File: src/rtl/slurm32_cpu_prefetch.sv
// slurm32_cpu_prefetch
// Instruction prefetch queue in front of slurm32_cpu_pipeline.
// - Owns the fetch PC and issues word fetches to the instruction memory.
// - Keeps an address-tag queue of in-flight requests and an in-order show-ahead
//   FIFO of returned {address, word} pairs.
// - A flush (branch / interrupt / debugger PC load) empties the FIFO, counts the
//   in-flight responses that must be thrown away, and restarts at flush_address.
//
// Ports:
//   CLK, RST                  clock, synchronous active-high reset
//   flush, flush_address      load a new fetch PC (word address)
//   instruction_request       pipeline consumes the head word this cycle
//   instruction_valid/_in/_address_in   head word presented to the pipeline
//   mem_request, mem_address  fetch request to instruction memory
//   mem_ready                 memory accepts the request this cycle
//   mem_valid, mem_data       in-order responses, latency >= 1
//   outstanding               accepted requests not yet returned (debug)
//
// Optional feature, macro SLURM32_PREFETCH_BYPASS_EN:
//   defined   -> a response arriving while the FIFO is empty is presented in the
//                same cycle (0-cycle response-to-output latency)
//   undefined -> all outputs come from the FIFO (1-cycle latency), default build

module slurm32_cpu_prefetch #(
  parameter int unsigned DEPTH      = 4,
  parameter logic [29:0] RESET_ADDR = 30'd0
) (
  input  logic                   CLK,
  input  logic                   RST,
  input  logic                   flush,
  input  logic [29:0]            flush_address,
  input  logic                   instruction_request,
  output logic                   instruction_valid,
  output logic [31:0]            instruction_in,
  output logic [29:0]            instruction_address_in,
  output logic                   mem_request,
  output logic [29:0]            mem_address,
  input  logic                   mem_ready,
  input  logic                   mem_valid,
  input  logic [31:0]            mem_data,
  output logic [$clog2(DEPTH):0] outstanding
);

  localparam int unsigned AW = $clog2(DEPTH);  // pointer width
  localparam int unsigned CW = AW + 1;         // counter width, holds 0..DEPTH
  localparam int unsigned SW = CW + 1;         // width of count + outstanding

  // State
  logic [29:0]   fetch_pc;
  logic [AW-1:0] rd_ptr;
  logic [AW-1:0] wr_ptr;
  logic [AW-1:0] tag_rd;
  logic [AW-1:0] tag_wr;
  logic [CW-1:0] count;
  logic [CW-1:0] outstanding_q;
  logic [CW-1:0] discard;

  // Storage (no reset needed: contents are only read when marked valid)
  logic [31:0]   fifo_data [DEPTH];
  logic [29:0]   fifo_addr [DEPTH];
  logic [29:0]   tag_q     [DEPTH];

  // Next-state / control
  logic          empty;
  logic [SW-1:0] sum;
  logic          accept;
  logic          resp;
  logic          drop;
  logic          bypass;
  logic          bypass_pop;
  logic          push;
  logic          head_pop;
  logic [CW-1:0] outstanding_nxt;
  logic [CW-1:0] count_nxt;

  assign empty       = (count == '0);
  assign mem_address = fetch_pc;
  assign outstanding = outstanding_q;

  // Issue, response and FIFO control
  always_comb begin
    sum         = SW'(count) + SW'(outstanding_q);
    // Buffered plus in-flight words never exceed DEPTH, so the FIFO cannot overflow.
    mem_request = !RST && !flush && (sum < SW'(DEPTH));
    accept      = mem_request && mem_ready;
    // A response with nothing outstanding is a protocol error and is ignored.
    resp        = mem_valid && (outstanding_q != '0);
    drop        = resp && (flush || (discard != '0));
`ifdef SLURM32_PREFETCH_BYPASS_EN
    bypass      = empty && resp && !drop;
`else
    bypass      = 1'b0;
`endif
    bypass_pop  = bypass && instruction_request;
    // A word consumed straight from the memory bus is never buffered.
    push        = resp && !drop && !bypass_pop;
    head_pop    = !empty && instruction_request && !flush;

    outstanding_nxt = outstanding_q;
    case ({accept, resp})
      2'b10:   outstanding_nxt = outstanding_q + CW'(1);
      2'b01:   outstanding_nxt = outstanding_q - CW'(1);
      default: outstanding_nxt = outstanding_q;
    endcase

    count_nxt = count;
    case ({push, head_pop})
      2'b10:   count_nxt = count + CW'(1);
      2'b01:   count_nxt = count - CW'(1);
      default: count_nxt = count;
    endcase
  end

  // Head word presentation (show-ahead); zero when nothing is valid
  always_comb begin
    instruction_valid      = !empty;
    instruction_in         = empty ? 32'd0 : fifo_data[rd_ptr];
    instruction_address_in = empty ? 30'd0 : fifo_addr[rd_ptr];
`ifdef SLURM32_PREFETCH_BYPASS_EN
    if (bypass) begin
      instruction_valid      = 1'b1;
      instruction_in         = mem_data;
      instruction_address_in = tag_q[tag_rd];
    end
`endif
  end

  // Control registers
  always_ff @(posedge CLK) begin
    if (RST) begin
      fetch_pc      <= RESET_ADDR;
      rd_ptr        <= '0;
      wr_ptr        <= '0;
      tag_rd        <= '0;
      tag_wr        <= '0;
      count         <= '0;
      outstanding_q <= '0;
      discard       <= '0;
    end else begin
      outstanding_q <= outstanding_nxt;
      if (accept) tag_wr <= tag_wr + AW'(1);
      if (resp)   tag_rd <= tag_rd + AW'(1);
      if (flush) begin
        // Everything still in flight after this cycle belongs to the old stream.
        fetch_pc <= flush_address;
        rd_ptr   <= '0;
        wr_ptr   <= '0;
        count    <= '0;
        discard  <= outstanding_nxt;
      end else begin
        if (accept)                   fetch_pc <= fetch_pc + 30'd1;
        if (resp && (discard != '0))  discard  <= discard - CW'(1);
        if (push)                     wr_ptr   <= wr_ptr + AW'(1);
        if (head_pop)                 rd_ptr   <= rd_ptr + AW'(1);
        count <= count_nxt;
      end
    end
  end

  // Tag queue and FIFO storage writes
  always_ff @(posedge CLK) begin
    if (accept) tag_q[tag_wr] <= fetch_pc;
    if (push) begin
      fifo_data[wr_ptr] <= mem_data;
      fifo_addr[wr_ptr] <= tag_q[tag_rd];
    end
  end

  // Protocol and invariant checks
  a_no_orphan_response: assert property (@(posedge CLK) disable iff (RST)
    !(mem_valid && (outstanding_q == '0)));
  a_outstanding_bound: assert property (@(posedge CLK) disable iff (RST)
    outstanding_q <= CW'(DEPTH));
  a_discard_bound: assert property (@(posedge CLK) disable iff (RST)
    discard <= outstanding_q);
  a_occupancy_bound: assert property (@(posedge CLK) disable iff (RST)
    sum <= SW'(DEPTH));

endmodule

File: config.mk
export PLATFORM = asap7
export DESIGN_NAME = slurm32_cpu_prefetch
export DESIGN_NICKNAME = d
export VERILOG_FILES = /design/src/rtl/slurm32_cpu_prefetch.sv
export SDC_FILE = /design/constraint.sdc
export NUM_CORES = 1
export LEC_CHECK = 0
export BUFFER_PORTS_ARGS = -buffer_cell BUFx4_ASAP7_75t_R
export CAP_MARGIN = 20
export CORE_MARGIN = 2
export CORE_UTILIZATION = 33
export CORNER = TC
export DETAILED_ROUTE_END_ITERATION = 12
export GPL_TIMING_DRIVEN = 0
export PLACE_DENSITY_LB_ADDON = 0.2
export SETUP_SLACK_MARGIN = 20.0
export SYNTH_ARGS = -nofsm -noshare
export SYNTH_HDL_FRONTEND = slang
export SYNTH_SLANG_ARGS = --single-unit
File: constraint.sdc
# times in ps, capacitances in fF
create_clock -name CLK -period 332 [get_ports CLK]
set_input_delay 66.4 -clock CLK [delete_from_list [all_inputs] [get_ports CLK]]
set_output_delay 66.4 -clock CLK [all_outputs]
set_load 3 [all_outputs]
==> results of run 1 <==
[power groups by stage]
stage                     Clock, mW  Sequential [mW]  Combinational [mW]
after global placement            0             2.15                1.13
after detailed placement          0             2.15                1.14
after floorplan                   0             2.13               0.955
after CTS                      1.24             2.11                1.21
final                          1.23             2.11                1.23
after global routing           1.29             2.13                1.29
[registers in the layout, indices dropped and copies added, names as in the netlist, named ones only]
register / count
fifo_data: 128
fifo_addr: 120
tag_q: 120
mem_address: 30
count: 3
discard: 3
outstanding: 3
rd_ptr: 2
tag_rd: 2
tag_wr: 2
wr_ptr: 2
[timing repair]
| action | CTS | global route |
|---|---|---|
| endpoints found under the hold margin | 61 | 2 |
| pin swaps | 50 | 31 |
| setup endpoints to repair | 491 | 489 |
| setup buffers | 44 | 11 |
| hold buffers | 36 | 1 |
| cloned | 28 | 7 |
| gates resized for setup | 487 | 128 |
[cell type report]
class	count	share of cell area
Buffer	194	0.0719
Clock buffer	36	0.0289
Clock inverter	8	0.00196
Inverter	232	0.0288
Multi-Input combinational cell	1452	0.406
Sequential cell	419	0.342
Tap cell	271	0.0221
Timing Repair Buffer	288	0.0978
[how the worst max path moves through the flow]
stage	startpoint	endpoint	cells after the start
6_report	flop	instruction_address_in[22]	7
5_1_grt	flop	instruction_in[12]	6
4_1_cts	flop	instruction_address_in[23]	7
3_5_place_dp	flop	instruction_address_in[15]	5
3_3_place_gp	flop	instruction_address_in[15]	5
2_1_floorplan	RST	tag_q[1][7]	8
[critical path, stage by stage, from the launching register on]
cell                  delay [ps]
DFFHQNx1_ASAP7_75t_R          55
BUFx6f_ASAP7_75t_R            26
BUFx12f_ASAP7_75t_R           22
BUFx12f_ASAP7_75t_R           25
NAND2x1_ASAP7_75t_R            8
OA211x2_ASAP7_75t_R           35
OA21x2_ASAP7_75t_R            30
BUFx6f_ASAP7_75t_R            21
[routing by layer]
layer  wire length (microns)  GRT usage  vias to the layer above
M1                         -          -                     8184
M2                      3300      0.193                    11700
M3                      3830      0.170                     1002
M4                       618     0.0198                      120
M5                       179     0.0112                        0
M6                         0          0                        0
M7                         0          0                        -
[layout by cell type, fill, tap and decap left out, drive strengths merged, types with 7 or more instances in the layout]
master    n
AOI21    11
OR4       9
AND3     29
NOR2     77
NAND2   383
INV     240
OR5      10
OR3      33
AO21    172
OA21    347
BUF     518
OR2      70
DFFHQN  419
AND2     81
AND4      9
AO32     11
XNOR2    12
OA211   167
OAI21     7
[kinds of logic (layout without fill, tap and decap cells)]
logic type / after synthesis / in the layout / share of synthesized area
AOI/OAI and AO/OA: 731 / 731 / 0.264
and+or+nand+nor: 706 / 707 / 0.218
buffers and inverters: 426 / 758 / 0.0856
DFF: 419 / 419 / 0.424
xor gates and xnor gates: 14 / 14 / 0.00790
[per-stage QoR]
step	TNS, ps	hold slack [ps]	setup WS (ps)	utilization
final	-4940	5.97	-69.3	0.415
after global routing	-6530	1.90	-78.9	0.415
after CTS	-4235	0.272	-71.6	0.409
after detailed placement	-5001	64.9	-33.5	0.364
after global placement	-4798	64.9	-35.4	0.364
after floorplan	0	63.6	21.5	-
==> flow_metrics.tcl, run 1 <==
set metrics [dict create \
    outcome "finished with violations" \
    violations "setup timing" \
    min_delay_worst_endpoint "mem_address[13]" \
    clock_latency_ps 99 \
    clk_transition_reported_paths_ps 21 \
    detailedRoute.firstIterationViolations 334 \
    yosys.cell_count.top_type "DFFHQNx1_ASAP7_75t_R" \
    synth.distinct_cells 37 \
    gp_congestion 0.562 \
    internal_power_mw 3.32 \
    dp_cell_count 2730 \
    total_leakage_power_nw 421 \
    syn-instance-count 2296 \
    crit_type "reg2out" \
    post_drt_via_cell_ratio 7.23 \
    drc_errors 0 \
    grt_start_max_net_pins 24 \
    clock_sink_count 419 \
    dpl.hpwl_microns 5580 \
    cts_max_path_buffers 3 \
    min_period_ps 401 \
    cts_tree "done" \
    worst-r2r-setup-slack_ps -22 \
    synth.cells.most_frequent "419 x DFFHQNx1_ASAP7_75t_R, 382 x NAND2x1_ASAP7_75t_R, 347 x OA21x2_ASAP7_75t_R, 232 x INVx1_ASAP7_75t_R, 175 x BUFx2_ASAP7_75t_R" \
    worst_ep_arrival_time_ps 335 \
    final-hold-violation-count 0 \
    timing.critical_path.from_type "flop" \
    peakVddDrop_mv 5.10 \
    diodes 0 \
    timing_worst_slew_pin_value_ps 71.7 \
    die-width_microns 33.5 \
    fin_nets 2680 \
    drt_pass1_iterations 4 \
    nFillCells 4150 \
    global_route.usage.total 0.0816 \
    routed_wl_microns 7940 \
    power.combinational.fraction 0.269 \
    row_count 108 \
    count_of_state_elements_after_synthesis 419 \
    ys_top_cells_by_area "DFFHQNx1_ASAP7_75t_R 42%, OA21x2_ASAP7_75t_R 12%, NAND2x1_ASAP7_75t_R 12%" \
    slew_violations 0 \
    ant_nets 0 \
    grt.overflow.total 0 \
    areaGrowthSynthToFinish_pct 24.0 \
    relative_max_transition_margin 0.776 \
    grt_setup_unrepaired "true" \
    max_cap_viol_count 0 \
    cts_inserted_buffers 25 \
    cp-end-kind "output port" \
    routed-via-count 21000 \
    starting_density_of_the_core 0.335 \
    cellPowerDensity_mw_per_mm2 12800 \
    core-area_sq_um 860 \
    final-setup-viol-count 157 \
    post_route_cell_area_sq_um 357 \
    root_buffer "BUFx8_ASAP7_75t_R" \
    worst_slack_ps -69.3 \
    timing.rr.end "fifo_addr[1][0]" \
    hold_path_class "in2reg" \
    final_non_filler_cell_total 2900 \
    power_mw 4.58 \
    htree_levels 1 \
    routedWlPerCell_microns 2.74 \
    synth_top_flop_cell "DFFHQNx1_ASAP7_75t_R" \
    ff2ff_path_depth 10 \
    die-area_sq_mm 0.00112 \
    seq_power_share 0.461 \
    sequential_cell_area_fraction_in_the_yosys_report 0.424 \
    port_buffers 163 \
    p_switching_mw 1.26 \
    grt_first_pass_wirelength_microns 11500 \
    power.share.clock 0.269 \
    placed_cell_area_sq_um 313 \
    reg2reg_from "outstanding[0]" \
    multi_input_combinational_cell_area_sq_um 145 \
    yosys_warnings 1 \
    power.share.switching 0.275 \
    worst-endpoint-required_ps 266 \
    startpoint_of_the_tightest_hold_check_path "flush_address[13]" \
    ff_latch_area_sq_um 122 \
    yosys.area.top_type_share 0.424 \
    synth_async_sr_flop_share 0 \
    worst_hold_path.num_cells 3 \
    fmax_ghz 2.49 \
    yosysTopAreaCell "DFFHQNx1_ASAP7_75t_R" \
    fin_crit_sh 1.21 \
    grt_pass1_vias 19200 \
    clock_skew_ps 12.0 \
    post_route_cells_drive_above_1_share 0.488 \
    synth.cell_area_sq_um 288 \
    top_level_ports 165 \
    worst-path-max-fanout 8 \
    syn_avg_cell_area_sq_um 0.125 \
    postSynthNetCount 2364 \
    die_h_microns 33.5 \
]
Note: power is estimated with default switching activity, not from simulation.
==> run 2, diff against run 1 <==
==> constraint.sdc (replaced) <==
# times in ps, capacitances in fF
create_clock -name CLK -period 450 [get_ports CLK]
set_input_delay 90 -clock CLK [delete_from_list [all_inputs] [get_ports CLK]]
set_output_delay 90 -clock CLK [all_outputs]
set_load 3 [all_outputs]
==> run 2 against run 1 <==
The run now ends clean. Clock-buffer cell count rose by 4. Sequential share of layout area rose by 2.7 points. Via count fell by 2.5%.
==> flow_metrics.tcl, run 2 (synthesized netlist as in run 1, its figures left out) <==
set metrics [dict create \
    outcome "finished, final reports clean" \
    starting_density_of_the_core 0.335 \
    detailedRoute.firstIterationViolations 325 \
    root_buffer "BUFx8_ASAP7_75t_R" \
    timing_worst_slew_pin_value_ps 113 \
    grt_pass1_vias 18500 \
    routed_wl_microns 7500 \
    final-hold-violation-count 0 \
    gp_congestion 0.565 \
    cellPowerDensity_mw_per_mm2 10100 \
    routedWlPerCell_microns 2.69 \
    min_period_ps 428 \
    largest_registers "fifo_data: 128 flops, fifo_addr: 120 flops, tag_q: 120 flops" \
    worst-endpoint-required_ps 360 \
    global_route.usage.total 0.0769 \
    cp-end-kind "output port" \
    clock_latency_ps 100 \
    peakVddDrop_mv 3.20 \
    routed-via-count 20400 \
    grt_setup_unrepaired "true" \
    relative_max_transition_margin 0.645 \
    clock_sink_count 419 \
    worst-path-max-fanout 10 \
    die-area_sq_mm 0.00112 \
    top_level_ports 165 \
    port_buffers 163 \
    cts_max_path_buffers 3 \
    power.share.clock 0.286 \
    final-setup-viol-count 0 \
    die_h_microns 33.5 \
    max_cap_viol_count 0 \
    drc_errors 0 \
    post_route_cells_drive_above_1_share 0.438 \
    max_flop_register "fifo_data" \
    power.combinational.fraction 0.252 \
    hold_path_class "in2reg" \
    nFillCells 4142 \
    postCtsHoldBufs 0 \
    dpl.hpwl_microns 5570 \
    total_leakage_power_nw 353 \
    most_common_library_cell_in_the_layout_ignoring_fill_and_taps "DFFHQNx1_ASAP7_75t_R" \
    diodes 0 \
    seq_power_share 0.462 \
    fin_crit_sh 0.951 \
    fmax_ghz 2.34 \
    fin_nets 2563 \
    drt_pass1_iterations 4 \
    ant_nets 0 \
    row_count 108 \
    tns_ps 0 \
    core-area_sq_um 860 \
    ff_latch_area_sq_um 122 \
    grt_first_pass_wirelength_microns 10900 \
    grt.overflow.total 0 \
    clk_transition_reported_paths_ps 17 \
    utilization 0.385 \
    post_drt_via_cell_ratio 7.34 \
    htree_levels 1 \
    timing.critical_path.from_type "flop" \
    areaGrowthSynthToFinish_pct 15.0 \
    worst_ep_arrival_time_ps 338 \
    finalHoldWorstSlack_ps 17.8 \
    grt_start_max_net_pins 23 \
    clock_skew_ps 11.3 \
    cts_inserted_buffers 26 \
    power.share.switching 0.270 \
    multi_input_combinational_cell_area_sq_um 141 \
    die-width_microns 33.5 \
    layout.cells.most_common_list "418 x DFFHQNx1_ASAP7_75t_R, 379 x NAND2x1_ASAP7_75t_R, 347 x OA21x2_ASAP7_75t_R" \
    cts_tree "done" \
    internal_power_mw 2.45 \
    largest_reg_flops 128 \
    crit_type "reg2out" \
    slew_violations 0 \
    p_switching_mw 0.908 \
]
==> run 2: changes by cell type in the layout (fill, tap and decap cells not counted), sizes merged <==
cell | before | now
BUF | 518 | 405
CKINVDC | 0 | 1
INV | 240 | 239
NAND2 | 383 | 382
==> run 2: power groups by stage <==
stage	Clock, mW	Combinational, mW	Sequential [mW]
2_1_floorplan	0	0.704	1.57
3_3_place_gp	0	0.832	1.59
3_5_place_dp	0	0.837	1.59
4_1_cts	0.971	0.844	1.55
5_1_grt	1.00	0.890	1.56
6_report	0.959	0.848	1.55
==> run 2: final cells by class <==
type | count | area share
buffer | 194 | 0.0550
clock buffer | 40 | 0.0341
clock inverter | 8 | 0.00286
inverter | 232 | 0.0308
multi-input combinational | 1451 | 0.427
sequential | 419 | 0.369
tap | 271 | 0.0239
timing repair buffer | 171 | 0.0580
==> run 2: critical path: stages (launching register included) <==
cell and delay, ps:
DFFHQNx1_ASAP7_75t_R 54, BUFx6f_ASAP7_75t_R 27, BUFx6f_ASAP7_75t_R 27, BUFx6f_ASAP7_75t_R 29, OA211x2_ASAP7_75t_R 33, OA21x2_ASAP7_75t_R 28, BUFx4_ASAP7_75t_R 31
==> run 2: repair_timing <==
item                                    in CTS  in global routing
gates resized for setup                    121                 69
cloned                                       3                  3
setup buffers                                2                  0
endpoints found under the setup margin      63                 62
hold endpoints to repair                     0                  0
pin swaps                                    2                 18
==> run 2: worst paths after layout <==
path,start,end,slack (ps),cells past startpoint
setup / recovery,flop,instruction_address_in[27],22,6
hold / removal,flush_address[21],mem_address[21],18,2
setup reg to reg,outstanding[2],fifo_data[1][8],83,8
hold reg to reg,fifo_data[3][5],fifo_data[3][5],65,2
==> run 2: per-stage QoR <==
step | cells | area, sq um | total power [mW] | worst slack (ps)
finish | 2786 | 331 | 3.36 | 21.9
global route | 2786 | 331 | 3.45 | 11.3
floorplan | 2296 | 288 | 2.28 | 101
detailed placement | 2730 | 312 | 2.43 | 53.1
CTS | 2783 | 329 | 3.37 | 16.9
global placement | 2730 | 312 | 2.42 | 58.8
==> run 2: per-layer routing <==
metal	wire length [microns]	part of all wire	vias to the layer above	GRT usage
M1	-	-	7954	-
M3	3620	0.48	906	0.161
M7	0	0	-	0
M5	148	0.020	0	0.00982
M6	0	0	0	0
M2	3210	0.43	11500	0.182
M4	519	0.069	115	0.0183
==> run 3, diff against run 2 <==
--- a/config.mk
+++ b/config.mk
@@ -5,13 +5,13 @@
 export SDC_FILE = /design/constraint.sdc
 export NUM_CORES = 1
 export LEC_CHECK = 0
-export BUFFER_PORTS_ARGS = -buffer_cell BUFx4_ASAP7_75t_R
+export BUFFER_PORTS_ARGS = -buffer_cell BUFx3_ASAP7_75t_R
 export CAP_MARGIN = 20
 export CORE_MARGIN = 2
-export CORE_UTILIZATION = 33
+export CORE_UTILIZATION = 45
 export CORNER = TC
 export DETAILED_ROUTE_END_ITERATION = 12
-export GPL_TIMING_DRIVEN = 0
+export GPL_TIMING_DRIVEN = 1
 export PLACE_DENSITY_LB_ADDON = 0.2
 export SETUP_SLACK_MARGIN = 20.0
 export SYNTH_ARGS = -nofsm -noshare
==> run 3 against run 2 <==
Sequential share of layout area up 2.1 points. Routed wire length down 18%. Via count is 5.3% lower. Critical path depth unchanged. Non-clock buffer count fell by 144. First-iteration DRC count rose by 29%. Sequential cell count unchanged. Clock power down 7.6%. Die area down 24%. Combinational power shrank 5.2%. Highest routed layer unchanged.
==> flow_metrics.tcl, run 3 (synthesized netlist as in run 1, its figures left out) <==
set metrics [dict create \
    clock_skew_ps 10.0 \
    cp-end-kind "output port" \
    most_common_library_cell_in_the_layout_ignoring_fill_and_taps "DFFHQNx1_ASAP7_75t_R" \
    ant_nets 0 \
    global_route.usage.total 0.0817 \
    cellPowerDensity_mw_per_mm2 10300 \
    dpl.hpwl_microns 3940 \
    clock_sink_count 419 \
    die_h_microns 29.3 \
    peakVddDrop_mv 3.62 \
    dr_wl_m3_microns 2830 \
    max_flop_register "fifo_data" \
    routed-via-count 19400 \
    post_drt_via_cell_ratio 7.44 \
    crit_type "reg2out" \
    detailedRoute.firstIterationViolations 418 \
    cts_max_path_buffers 3 \
    drc_errors 0 \
    die-area_sq_um 858 \
    internal_power_mw 2.39 \
    total_leakage_power_nw 320 \
    power.share.switching 0.265 \
    row_count 93 \
    root_buffer "BUFx8_ASAP7_75t_R" \
    largest_reg_flops 128 \
    cp_max_stage_delay_ps 77 \
    worst_ep_arrival_time_ps 336 \
    post_route_cells_drive_above_1_share 0.405 \
    areaGrowthSynthToFinish_pct 8.95 \
    worst-endpoint-required_ps 360 \
    power.combinational.fraction 0.248 \
    routedWlPerCell_microns 2.35 \
    fin_crit_sh 0.946 \
    slew_violations 0 \
    cts_inserted_buffers 24 \
    die-width_microns 29.3 \
    relative_max_transition_margin 0.334 \
    port_buffers 164 \
    diodes 0 \
    grt_start_max_net_pins 125 \
    utilization 0.495 \
    m4_wirelength_microns 503 \
    htree_levels 1 \
    worst-path-max-fanout 52 \
    clk_transition_reported_paths_ps 17 \
    grt_pass1_vias 17200 \
    cts_tree "done" \
    fin_nets 2418 \
    critical_path_buf_inv_count 3 \
    p_switching_mw 0.859 \
    tns_ps 0 \
    clock_latency_ps 97 \
    drt-m2-wl_microns 2690 \
    largest_registers "fifo_data: 128 flops, fifo_addr: 120 flops, tag_q: 120 flops" \
    min_period_ps 426 \
    worst_path_dominant_cell_family "buffers and inverters" \
    max_cap_viol_count 0 \
    cp_cell_sequence "BUFx6f > BUFx16f > NAND2x1 > OA211x2 > OA21x2 > BUFx3" \
    gp_congestion 0.539 \
    timing.critical_path.from_type "flop" \
    grt_setup_unrepaired "true" \
    core-area_sq_um 633 \
    starting_density_of_the_core 0.455 \
    drt_pass1_iterations 3 \
    top_level_ports 165 \
    grt.overflow.total 0 \
    timing.critical_path.slowest_stage_cell "DFFHQNx3_ASAP7_75t_R" \
    final-hold-violation-count 0 \
    final-setup-viol-count 0 \
    grt_first_pass_wirelength_microns 9310 \
    fmax_ghz 2.35 \
    hold_path_class "in2reg" \
    routed_wl_microns 6130 \
    timing_worst_slew_pin_value_ps 213 \
    seq_power_share 0.479 \
    outcome "finished, final reports clean" \
    power.share.clock 0.273 \
    layout.cells.most_common_list "414 x DFFHQNx1_ASAP7_75t_R, 379 x NAND2x1_ASAP7_75t_R, 347 x OA21x2_ASAP7_75t_R" \
    power_mw 3.25 \
]
[run 3: repair_timing]
item / 4_1_cts / 5_1_grt
resized for setup: 11 / 23
endpoints found under the setup margin: 63 / 61
hold buffers: 0 / 0
pin swaps: 1 / 17
cloned: 0 / 3
setup buffers: 4 / 1
[run 3: worst paths after layout]
| path | from | to | slack, ps | depth (start not counted) |
|---|---|---|---|---|
| setup / recovery | flop | instruction_in[15] | 24 | 6 |
| hold / removal | RST | outstanding[2] | 10 | 2 |
| setup reg to reg | outstanding[1] | fifo_addr[1][1] | 39 | 6 |
| hold reg to reg | fifo_data[3][29] | fifo_data[3][29] | 65 | 2 |
[run 3: power by group through the flow]
stage	clock network, mW	logic [mW]	registers (mW)
CTS	0.898	0.804	1.56
detailed placement	0	0.799	1.59
global placement	0	0.792	1.59
finish	0.886	0.804	1.56
floorplan	0	0.704	1.57
global route	0.930	0.844	1.56
[run 3: area by class of cell]
type	instances	area [sq um]
Fill cell	3208	320
Multi-Input combinational cell	1451	141
Sequential cell	419	122
Timing Repair Buffer	221	22.0
Clock buffer	41	10.7
Inverter	232	10.2
Tap cell	233	6.79
Clock inverter	3	0.219
Timing Repair inverter	1	0.0875
[run 3: per-layer routing]
metal | track usage | share of wire | up-vias
M4 | 0.0206 | 0.082 | 118
M6 | 0 | 0 | 0
M5 | 0.0113 | 0.018 | 0
M3 | 0.160 | 0.46 | 862
M2 | 0.205 | 0.44 | 10700
M1 | - | - | 7660
M7 | 0 | 0 | -
[run 3: metrics by stage]
stage / cell area, sq um / instances / worst slack [ps] / hold slack, ps
after floorplan: 288 / 2296 / 101 / 63.6
after global placement: 300 / 2549 / 62.8 / 64.8
after detailed placement: 300 / 2549 / 57.6 / 64.8
after CTS: 312 / 2597 / 20.5 / 3.40
after global routing: 314 / 2601 / 13.1 / 3.41
final: 314 / 2601 / 24.3 / 10.4
